<file path="config.mk">
export PLATFORM = asap7
export DESIGN_NAME = if_fetch_stage
export DESIGN_NICKNAME = d
export VERILOG_FILES = /design/src/rtl/if_pkg.sv /design/src/rtl/if_fetch_stage_fifo.sv /design/src/rtl/if_fetch_stage.sv
export SDC_FILE = /design/constraint.sdc
export NUM_CORES = 1
export LEC_CHECK = 0
export ABC_AREA = 0
export BUFFER_PORTS_ARGS = -buffer_cell BUFx2_ASAP7_75t_R
export CAP_MARGIN = 25
export CORE_MARGIN = 3
export CORE_UTILIZATION = 51
export CORNER = TC
export DETAILED_ROUTE_END_ITERATION = 7
export PLACE_DENSITY = 0.79
export SYNTH_ARGS = -nofsm -noshare
export SYNTH_HDL_FRONTEND = slang
export SYNTH_SLANG_ARGS = --single-unit
</file>
<file path="constraint.sdc">
# times in ps, capacitances in fF
create_clock -name clk -period 270 [get_ports clk]
set_input_delay 13.5 -clock clk [delete_from_list [all_inputs] [get_ports clk]]
set_output_delay 13.5 -clock clk [all_outputs]
set_load 5 [all_outputs]
</file>
<file path="src/rtl/if_pkg.sv">
// Shared types and defaults for the instruction-fetch slice: fetch entry payload,
// FSM encoding and the address legality helper used by the fetch stage.
package if_pkg;

  localparam int unsigned INSTR_W        = 32;
  localparam logic [31:0] DEF_RESET_PC   = 32'h0000_0000;
  localparam int unsigned DEF_IMEM_BYTES = 4096;
  localparam int unsigned DEF_DEPTH      = 2;

  typedef struct packed {
    logic [31:0]        pc;
    logic [INSTR_W-1:0] instr;
  } fetch_entry_t;

  typedef logic [0:0] fetch_state_t;
  localparam fetch_state_t ST_RUN   = 1'b0;
  localparam fetch_state_t ST_FAULT = 1'b1;

  // A fetch address is legal when word aligned and inside the IMEM window.
  function automatic logic fetch_addr_legal(input logic [31:0] pc,
                                            input int unsigned imem_bytes);
    return (pc[1:0] == 2'b00) && (pc < 32'(imem_bytes));
  endfunction

endpackage

</file>
<file path="src/rtl/if_fetch_stage_fifo.sv">
// Synchronous fetch FIFO (power-of-two depth) carrying {pc, instr} entries to decode.
// A flush empties it and overrides any push or pop issued in the same cycle.
module fetch_fifo
  import if_pkg::*;
#(
  parameter int unsigned DEPTH = 2,
  parameter int unsigned CNT_W = $clog2(DEPTH) + 1
) (
  input  logic             clk,
  input  logic             rst_n,
  input  logic             push,
  input  logic             pop,
  input  logic             flush,
  input  fetch_entry_t     din,
  output fetch_entry_t     dout,
  output logic             full,
  output logic             empty,
  output logic [CNT_W-1:0] count
);

  localparam int unsigned PTR_W = $clog2(DEPTH);

  fetch_entry_t     mem [DEPTH];
  logic [PTR_W-1:0] rd_ptr;
  logic [PTR_W-1:0] wr_ptr;
  logic             do_push;
  logic             do_pop;

  assign full    = (count == CNT_W'(DEPTH));
  assign empty   = (count == '0);
  assign do_pop  = pop && !flush && !empty;
  assign do_push = push && !flush && (!full || do_pop);
  assign dout    = mem[rd_ptr];

  // Storage carries only data; occupancy is tracked by the pointers and count.
  always_ff @(posedge clk) begin
    if (do_push) mem[wr_ptr] <= din;
  end

  always_ff @(posedge clk or negedge rst_n) begin
    if (!rst_n) begin
      rd_ptr <= '0;
      wr_ptr <= '0;
      count  <= '0;
    end else if (flush) begin
      rd_ptr <= '0;
      wr_ptr <= '0;
      count  <= '0;
    end else begin
      if (do_push) wr_ptr <= wr_ptr + PTR_W'(1);
      if (do_pop)  rd_ptr <= rd_ptr + PTR_W'(1);
      case ({do_push, do_pop})
        2'b10:   count <= count + CNT_W'(1);
        2'b01:   count <= count - CNT_W'(1);
        default: count <= count;
      endcase
    end
  end

endmodule

</file>
<file path="src/rtl/if_fetch_stage.sv">
// Instruction-fetch stage: owns the PC, drives IMEM combinationally, queues fetched
// words for decode, handles redirects and raises a sticky fault on illegal PCs.
module if_fetch_stage
  import if_pkg::*;
#(
  parameter logic [31:0] RESET_PC   = DEF_RESET_PC,
  parameter int unsigned DEPTH      = DEF_DEPTH,
  parameter int unsigned IMEM_BYTES = DEF_IMEM_BYTES
) (
  input  logic               clk,
  input  logic               rst_n,
  output logic [31:0]        imem_addr,
  input  logic [INSTR_W-1:0] imem_instr,
  input  logic               redirect_valid,
  input  logic [31:0]        redirect_pc,
  output logic               out_valid,
  input  logic               out_ready,
  output logic [31:0]        out_pc,
  output logic [INSTR_W-1:0] out_instr,
  output logic               fault,
  output logic [31:0]        fault_pc
);

  localparam int unsigned CNT_W = $clog2(DEPTH) + 1;

  logic [31:0]      pc_q,       pc_d;
  fetch_state_t     state_q,    state_d;
  logic             fault_q,    fault_d;
  logic [31:0]      fault_pc_q, fault_pc_d;

  logic             push;
  logic             pop;
  logic             push_ok;
  logic             pc_legal;
  logic             fifo_full;
  logic             fifo_empty;
  logic [CNT_W-1:0] fifo_count;
  fetch_entry_t     fifo_din;
  fetch_entry_t     fifo_head;

  assign imem_addr = pc_q;
  assign pc_legal  = fetch_addr_legal(pc_q, IMEM_BYTES);
  assign pop       = out_valid && out_ready;
  // A full FIFO still accepts a push when its head leaves in the same cycle.
  assign push_ok   = (fifo_count < CNT_W'(DEPTH)) || (fifo_full && pop);

  assign fifo_din.pc    = pc_q;
  assign fifo_din.instr = imem_instr;

  fetch_fifo #(
    .DEPTH (DEPTH),
    .CNT_W (CNT_W)
  ) u_fifo (
    .clk   (clk),
    .rst_n (rst_n),
    .push  (push),
    .pop   (pop),
    .flush (redirect_valid),
    .din   (fifo_din),
    .dout  (fifo_head),
    .full  (fifo_full),
    .empty (fifo_empty),
    .count (fifo_count)
  );

  // Head fields read as zero when nothing is queued.
  assign out_valid = !fifo_empty;
  assign out_pc    = fifo_empty ? '0 : fifo_head.pc;
  assign out_instr = fifo_empty ? '0 : fifo_head.instr;
  assign fault     = fault_q;
  assign fault_pc  = fault_pc_q;

  // Redirect outranks everything; otherwise RUN either faults, fetches or stalls.
  always_comb begin
    pc_d       = pc_q;
    state_d    = state_q;
    fault_d    = fault_q;
    fault_pc_d = fault_pc_q;
    push       = 1'b0;
    if (redirect_valid) begin
      pc_d    = redirect_pc;
      state_d = ST_RUN;
      fault_d = 1'b0;
    end else if (state_q == ST_RUN) begin
      if (!pc_legal) begin
        fault_d    = 1'b1;
        fault_pc_d = pc_q;
        state_d    = ST_FAULT;
      end else if (push_ok) begin
        push = 1'b1;
        pc_d = pc_q + 32'd4;
      end
    end
  end

  always_ff @(posedge clk or negedge rst_n) begin
    if (!rst_n) begin
      pc_q       <= RESET_PC;
      state_q    <= ST_RUN;
      fault_q    <= 1'b0;
      fault_pc_q <= '0;
    end else begin
      pc_q       <= pc_d;
      state_q    <= state_d;
      fault_q    <= fault_d;
      fault_pc_q <= fault_pc_d;
    end
  end

endmodule
</file>
==> run metrics, run 1 <==
pre-CTS worst setup slack=-31.59 ps; CTS Buffer Depth=2; Worst-Margin Slew=154.0 ps; die area=479.4 µm²; CTS sink count=198; CP delay by family, top=simple AND/OR/NAND/NOR gates; CTS tree=done; total track usage=0.09836; Seq/Total Area, Yosys=0.4955; Adder-Cell Fraction of Synth Area=0; Final Wtd Congestion=0.5457; Worst Hold Launch=redirect_valid; Seq cells post-synth=198; Synth Cell Area=128.9 µm²; final non-filler cell total=1660; xor/xnor cell area share of the yosys netlist=0.007467; register area=63.86 µm²; synth warn=1; cell taking the most area after synthesis=DFFHQNx1; top post-synthesis cells by area=DFFHQNx1 29%, DFFASRHQNx1 21%, NAND2x1 10%, OA21x2 6.7%, NOR2x1 6.4%; M4 routed WL=670 µm; share of cells above drive strength 1=0.6197; simple-gate area share of the yosys netlist=0.2148; crit-path cells=AND4x2 -> AND5x2 -> BUFx3 -> AOI21x1 -> BUFx6f -> BUFx24 -> NAND2x2 -> OA21x2; CP arrival=382 ps; final antenna-violating net count=0; Most used DFF post-synth=DFFHQNx1; maxcap violations=0; area share of the largest cell type after synthesis=0.2896; largest net degree at the start of global routing=49; DR WL M3=2.205 mm; diode count=0; unrepaired setup endpoints after global routing=true; required time of the critical path=338 ps; Die H=21.90 µm; Initial DRC Count=168; H-tree levels=4; ys async rst share=0.3535; Crit-path slowest cell=DFFASRHQNx1; VDD IR max=0.006328 V; most numerous cell in the Yosys netlist=NAND2x1; Cell Rows=57; dpl hpwl=2.209 mm; first-pass GRT wire length=5.955 mm; Post-Synthesis Cells=941; Slew Viols, Final=0; vias per cell=6.824; WP buf/inv=3; Clk Latency, worst-skew pair=88 ps; Avg WL per Cell=2.594 µm; M2 wire length=1.268 mm; Nets=1601; Synth-to-Final Area Change=57.06%; # fillers=810; CP endpoint kind=flip-flop; I/O Buffers=197; endpoints failing setup=236; crit path launch type=flip-flop; failing checks=setup timing; CP Launch Point=imem_addr[17]$_DFFE_PN0P_; Slew HR=0.5186; I/O Pins=198; Core Region=243.5 µm²; cts bufs inserted=17; vias in the first global route=10300; cell count after placement=1318; post-synthesis compound-gate area fraction=0.1895; Tmin final=314.1 ps; Fin Clk Skew=8.469 ps; Commonest cells post-synth=153 x NAND2x1, 134 x INVx1, 128 x DFFHQNx1; final worst setup slack=-44.08 ps; Vias=11330; post-synth cell types=30; status=finished, violations left; Final Cycle Share=1.163; largest family of logic cells by synthesized area=simple AND/OR/NAND/NOR gates; Sum Neg Setup Slack=-6259 ps; CP peak stage delay=62 ps; max frequency=3184 MHz; power per standard cell area=9619 nW/µm²; Starting Density=0.5293; drt drc=0; Reg clk slew, reported paths=23 ps; Crit Reg-Reg Startpoint=imem_addr[17]$_DFFE_PN0P_; total wire length=4.306 mm; Crit Path Max Fanout=8; Hold Vio Cnt, Final=0; Root Buffer Master=BUFx4; crit path kind=reg2reg; Pwr Total=0.001947 W; Layout Utilization=0.8313; Die X-Extent=21.90 µm; LEAKAGE=233.3 nW; GRT overflow=0; Detailed Routing Iterations Pass 1=4; Avg Cell Area, Syn=0.1370 µm²; Worst Hold Class=in2reg; multi-input logic area=61.32 µm²
-- cells in the final DEF, fill, tap and decap left out, types with 8 or more instances in the layout --
master       instances
AND2x2              27
AO21x1              48
AO21x2              20
BUFx10              16
BUFx12f             30
BUFx16f              8
BUFx2              367
BUFx3               67
BUFx6f              93
DFFASRHQNx1         70
DFFHQNx1           128
INVx1              133
NAND2x1             75
NAND2x2             78
NOR2x1              36
NOR2x2              58
OA211x2             64
OA21x2              85
TIEHIx1             70
-- state kept, by name, summed over array words and instances, names as in the netlist --
register and count:
imem_addr 32, u_fifo.wr_ptr 1, state_q 1, fault_pc 32
u_fifo.rd_ptr 1, u_fifo.mem 128, u_fifo.count 2, fault 1
-- logic make-up (layout without fill, tap and decap cells) --
| family | count (synthesis) | count (layout) |
|---|---|---|
| other | 1 | 70 |
| and+or+nand+nor | 308 | 308 |
| xor gates and xnor gates | 6 | 6 |
| DFF | 198 | 198 |
| AOI/OAI and AO/OA | 228 | 228 |
| buffers and inverters | 200 | 736 |
-- cell type report --
class                   instances  area share
flip-flops and latches        198      0.3155
repair buffers                570      0.2874
inverters                     134     0.02903
clock inverters                13     0.01441
well taps                     114     0.01642
tie cells                      70     0.01513
clock buffers                  19     0.01916
multi-input cells             542      0.3030
-- where the power goes --
group	total, W	internal (W)	switching [W]
clock	0.000709	0.000336	0.000373
combinational	0.000376	0.000172	0.000204
sequential	0.000862	0.000845	0.0000164
-- repair_timing --
action / CTS / global route
setup buffers: 27 / 16
gates cloned: 29 / 10
gates resized for setup: 340 / 90
endpoints found under the setup margin: 212 / 239
hold buffers: 234 / 1
hold endpoints to repair: 168 / 1
pin swaps: 17 / 21
-- layer usage --
metal  GRT usage  vias up  part of all wire
M7             0        -                 0
M6             0        0                 0
M5       0.02729        0             0.038
M4       0.05267      124              0.16
M3        0.2090      977              0.51
M2        0.1892     6122              0.29
M1             -     4105                 -
-- per-stage QoR --
stage	hold slack, ps	cell area [µm²]
6_report	3.177	202.4
5_1_grt	-0.6525	202.4
4_1_cts	0.004635	196.2
3_5_place_dp	30.40	152.9
3_3_place_gp	30.52	152.9
2_1_floorplan	-7.663	134.9
-- final timing paths --
check	to	slack (ps)	depth (start not counted)
min reg2reg	u_fifo.mem[0][50]$_DFFE_PP_	55	1
max	fault_pc[8]$_DFFE_PN0P_	-44	8
max reg2reg	fault_pc[8]$_DFFE_PN0P_	-44	8
max in group asynchronous	imem_addr[3]$_DFFE_PN0P_	218	6
min	u_fifo.count[1]$_DFFE_PN0P_	3	3
min in group asynchronous	imem_addr[26]$_DFFE_PN0P_	9	6
-- worst min-delay path, delay by kind of cell --
family	cells	cell delay [ps]
compound gates	1	21
buf+inv	2	66
Note: power is estimated with default switching activity, not from simulation.
==> run 2, diff against run 1 <==
CELL_PAD_IN_SITES_DETAIL_PLACEMENT = 1   (was default)
CELL_PAD_IN_SITES_GLOBAL_PLACEMENT = 2   (was default)
CORE_UTILIZATION = 33   (was 51)
PLACE_DENSITY = default   (was 0.79)
PLACE_DENSITY_LB_ADDON = 0.1   (was default)
==> run 2 against run 1 <==
The run still ends with setup timing unresolved; final cell count is 3.0% higher; global-route usage is 2.7 points lower; setup slack worse by 38 ps; maximum frequency is 11% lower; sequential power hardly changed; utilization is 30 points lower; clock-buffer cell count is 1 higher; die area is 38% higher; largest cell class unchanged; largest power group unchanged.
==> run metrics, run 2 (synthesis gave the netlist of run 1 again) <==
total track usage=0.07166; most frequent cells in the layout=388 x BUFx2, 133 x INVx1, 128 x DFFHQNx1, 95 x BUFx6f, 85 x OA21x2; failing checks=setup timing; Starting Density=0.3363; status=finished, violations left; Vias=10450; Largest Register=u_fifo.mem; Clk Latency, worst-skew pair=89 ps; largest net degree at the start of global routing=71; Final Cycle Share=1.302; Hold Vio Cnt, Final=0; Nets=1620; commonest non-fill, non-tap cell in the layout=BUFx2; Pwr Total=0.002003 W; die area=663.6 µm²; CTS sink count=198; required time of the critical path=257 ps; crit path launch type=flip-flop; Initial DRC Count=158; power per standard cell area=9773 nW/µm²; Detailed Routing Iterations Pass 1=4; drt drc=0; diode count=0; cts bufs inserted=17; dpl hpwl=2.523 mm; CP endpoint kind=primary output; final worst setup slack=-81.59 ps; Core Region=383.2 µm²; CTS Buffer Depth=2; Die H=25.76 µm; cell count after placement=1359; H-tree levels=4; endpoints failing setup=224; I/O Pins=198; vias per cell=6.116; max FFs per register=128; max frequency=2844 MHz; M2 wire length=1.485 mm; Sum Neg Setup Slack=-6356 ps; CTS tree=done; Slew Viols, Final=0; Tmin final=351.6 ps; Root Buffer Master=BUFx4; maxcap violations=0; crit path kind=reg2out; Worst Hold Class=in2reg; final non-filler cell total=1709; Synth-to-Final Area Change=59.02%; vias in the first global route=10270; Fin Clk Skew=6.063 ps; unrepaired setup endpoints after global routing=true; total wire length=3.983 mm; CP arrival=338 ps; I/O Buffers=197; first-pass GRT wire length=5.970 mm; GRT overflow=0; M4 routed WL=378 µm; DR WL M3=1.932 mm; Slew HR=0.4505; Avg WL per Cell=2.331 µm; Crit Path Max Fanout=70; LEAKAGE=232.7 nW; Final Wtd Congestion=0.5413; Reg clk slew, reported paths=19 ps; Die X-Extent=25.76 µm; final antenna-violating net count=0; share of cells above drive strength 1=0.6288; Worst-Margin Slew=175.9 ps; Cell Rows=72; VDD IR max=0.004891 V
[run 2: cell count changes in the layout (fill, tap and decap cells not counted), moves of 3 or more]
| cell | previous run | this run |
|---|---|---|
| BUFx2 | 367 | 388 |
| NOR2x1 | 36 | 25 |
| NOR2x2 | 58 | 69 |
| NAND2x1 | 75 | 82 |
| NAND2x2 | 78 | 71 |
| BUFx16f | 8 | 3 |
| BUFx3 | 67 | 64 |
| BUFx4f | 1 | 4 |
| CKINVDCx5p33 | 1 | 4 |
[run 2: worst max-delay path, cell delays in order (launching register included)]
cell	delay, ps
DFFASRHQNx1	66
BUFx12	37
NAND2x1	40
OA211x2	33
BUFx6f	21
[run 2: final timing paths]
check / cells after the start / end / slack [ps] / start
min in group asynchronous: 6 / fault_pc[11]$_DFFE_PN0P_ / 10 / rst_n
setup reg to reg: 8 / u_fifo.mem[1][55]$_DFFE_PP_ / -35 / u_fifo.count[1]$_DFFE_PN0P_
hold reg to reg: 1 / u_fifo.mem[1][62]$_DFFE_PP_ / 54 / u_fifo.mem[1][62]$_DFFE_PP_
max in group asynchronous: 6 / u_fifo.wr_ptr$_DFFE_PN0P_ / 223 / rst_n
hold / removal: 6 / imem_addr[7]$_DFFE_PN0P_ / 8 / redirect_pc[7]
setup / recovery: 4 / out_pc[23] / -82 / u_fifo.rd_ptr$_DFFE_PN0P_
[run 2: cell type report]
type,instances,area (µm²)
Clock buffer,20,4.680
Sequential cell,198,63.86
Timing Repair Buffer,588,58.15
Inverter,134,5.876
Tap cell,144,4.199
Fill cell,2615,178.2
Clock inverter,12,2.624
Multi-Input combinational cell,543,62.49
Tie cell,70,3.062
[run 2: per-stage QoR]
step | util | hold WS, ps | setup slack (ps) | area, µm²
after floorplan | - | -7.663 | -28.23 | 134.9
final | 0.5349 | 7.941 | -81.59 | 204.9
after global placement | 0.4029 | 31.60 | -15.50 | 154.4
after global routing | 0.5349 | 0.7091 | -74.69 | 204.9
after CTS | 0.5209 | 0.4542 | -49.31 | 199.6
after detailed placement | 0.4029 | 30.46 | -18.23 | 154.4
[run 2: per-layer routing]
metal / part of all wire / track usage
M7: 0 / 0
M6: 0 / 0
M5: 0.047 / 0.02455
M4: 0.095 / 0.03542
M3: 0.49 / 0.1444
M2: 0.37 / 0.1450
[run 2: what timing repair did]
item	in CTS	in global routing
resized for setup	361	76
hold buffers	249	3
setup endpoints to repair	224	238
gates cloned	32	0
endpoints found under the hold margin	169	3
pin swaps	21	15
setup buffers	26	11
[run 2: report_power, final]
group | internal [W] | switching [W] | total [W]
Combinational | 0.000173 | 0.000198 | 0.000372
Sequential | 0.000846 | 0.0000145 | 0.000860
Clock | 0.000402 | 0.000369 | 0.000771
Total | 0.00142 | 0.000581 | 0.00200
==> run 3, diff against run 2 <==
SKIP_LAST_GASP = 1   (was default)
==> run 3 against run 2 <==
Die area unchanged; global-route usage about the same; non-clock buffer count up 4; largest cell class unchanged; clock-buffer cell count unchanged; routed wire length up 1.4%; register-to-register slack about the same; the flow still finishes with violations (setup timing); hold slack worse by 0.13 ps; clock skew down 0.10 ps.
==> run metrics, run 3 (synthesis gave the netlist of run 1 again) <==
CP arrival=305 ps; Tmin final=318.8 ps; Final Cycle Share=1.181; Hold Vio Cnt, Final=0; required time of the critical path=257 ps; Crit Path Max Fanout=29; Die H=25.76 µm; cell count after placement=1359; Final Wtd Congestion=0.5413; CTS sink count=198; M2 wire length=1.499 mm; die area=663.6 µm²; Avg WL per Cell=2.357 µm; endpoints failing setup=225; GRT overflow=0; # fillers=2614; multi-input logic area=62.83 µm²; final non-filler cell total=1713; I/O Pins=198; commonest non-fill, non-tap cell in the layout=BUFx2; M4 routed WL=397 µm; Worst Hold Class=in2reg; hold_ws=7.810 ps; Starting Density=0.3363; CTS Buffer Depth=2; Fin Clk Skew=5.962 ps; final worst setup slack=-48.81 ps; vias in the first global route=10280; Core Region=383.2 µm²; unrepaired setup endpoints after global routing=true; Detailed Routing Iterations Pass 1=4; power per standard cell area=9697 nW/µm²; VDD IR max=0.004891 V; dpl cell area=154.4 µm²; final antenna-violating net count=0; drt drc=0; Cell Rows=72; Reg clk slew, reported paths=19 ps; max frequency=3137 MHz; maxcap violations=0; largest net degree at the start of global routing=71; Initial DRC Count=161; CP endpoint kind=primary output; Synth-to-Final Area Change=60.30%; dpl hpwl=2.523 mm; Pwr Total=0.002003 W; share of cells above drive strength 1=0.6367; status=finished, violations left; H-tree levels=4; Root Buffer Master=BUFx4; cts bufs inserted=17; Clk Latency, worst-skew pair=89 ps; crit path launch type=flip-flop; Vias=10470; LEAKAGE=237.9 nW; Slew HR=0.5736; Die X-Extent=25.76 µm; I/O Buffers=197; Worst-Margin Slew=136.4 ps; Slew Viols, Final=0; vias per cell=6.114; diode count=0; CTS tree=done; register area=63.86 µm²; total track usage=0.07149; first-pass GRT wire length=5.962 mm; most frequent cells in the layout=386 x BUFx2, 133 x INVx1, 128 x DFFHQNx1, 92 x BUFx6f, 85 x OA21x2; failing checks=setup timing; crit path kind=reg2out; max FFs per register=128; Nets=1624; Largest Register=u_fifo.mem; total wire length=4.037 mm; post-route cell area=206.6 µm²; DR WL M3=1.946 mm
==> run 3: changes by cell type in the layout (fill, tap and decap cells not counted), sizes merged <==
cell and change:
BUF +4
==> run 3: metal layers <==
| layer | GRT usage | share of wire | up-vias |
|---|---|---|---|
| M1 | - | - | 4153 |
| M5 | 0.02455 | 0.048 | 4 |
| M2 | 0.1433 | 0.37 | 5782 |
| M3 | 0.1438 | 0.48 | 397 |
| M6 | 0 | 0 | 0 |
| M7 | 0 | 0 | - |
| M4 | 0.03720 | 0.098 | 137 |
==> run 3: worst paths after layout <==
| kind | start | end | slack (ps) | depth (start not counted) |
|---|---|---|---|---|
| worst max-delay path | u_fifo.rd_ptr$_DFFE_PN0P_ | out_pc[2] | -49 | 5 |
| worst min-delay path | redirect_pc[10] | imem_addr[10]$_DFFE_PN0P_ | 8 | 6 |
| worst max register to register | u_fifo.count[1]$_DFFE_PN0P_ | u_fifo.mem[1][8]$_DFFE_PP_ | -34 | 8 |
| worst min register to register | u_fifo.mem[1][61]$_DFFE_PP_ | u_fifo.mem[1][61]$_DFFE_PP_ | 54 | 1 |
| max in group asynchronous | rst_n | u_fifo.count[0]$_DFFE_PN0P_ | 223 | 6 |
| min in group asynchronous | rst_n | fault_pc[29]$_DFFE_PN0P_ | 10 | 6 |
==> run 3: stage by stage <==
stage / setup TNS, ps / util / setup slack [ps]
detailed placement: -1617 / 0.4029 / -18.23
finish: -5475 / 0.5392 / -48.81
global route: -7870 / 0.5392 / -63.76
CTS: -6032 / 0.5200 / -49.31
floorplan: -1726 / - / -28.23
global placement: -1178 / 0.4029 / -15.50
==> run 3: area by class of cell <==
type                    count  share of cell area
inverters                 134             0.02844
tie cells                  70             0.01482
multi-input cells         543              0.3041
flip-flops and latches    198              0.3091
repair buffers            592              0.2878
clock buffers              20             0.02266
well taps                 144             0.02033
clock inverters            12             0.01270
==> run 3: repair_timing <==
action	4_1_cts	5_1_grt
endpoints found under the hold margin	169	3
endpoints found under the setup margin	224	238
cloned	32	4
setup buffers	26	11
pin swaps	21	22
hold buffers	249	3
resized for setup	349	110
==> run 3: power by group <==
part / total [W] / internal [W] / switching [W]
logic: 0.000371 / 0.000173 / 0.000197
clock network: 0.000772 / 0.000402 / 0.000370
registers: 0.000860 / 0.000846 / 0.0000145
==> run 3: worst max-delay path: stages (launching register included) <==
cell         delay (ps)
DFFASRHQNx1          73
BUFx6f               32
BUFx16f              28
NAND2x1              19
OA211x2              30
BUFx6f               20
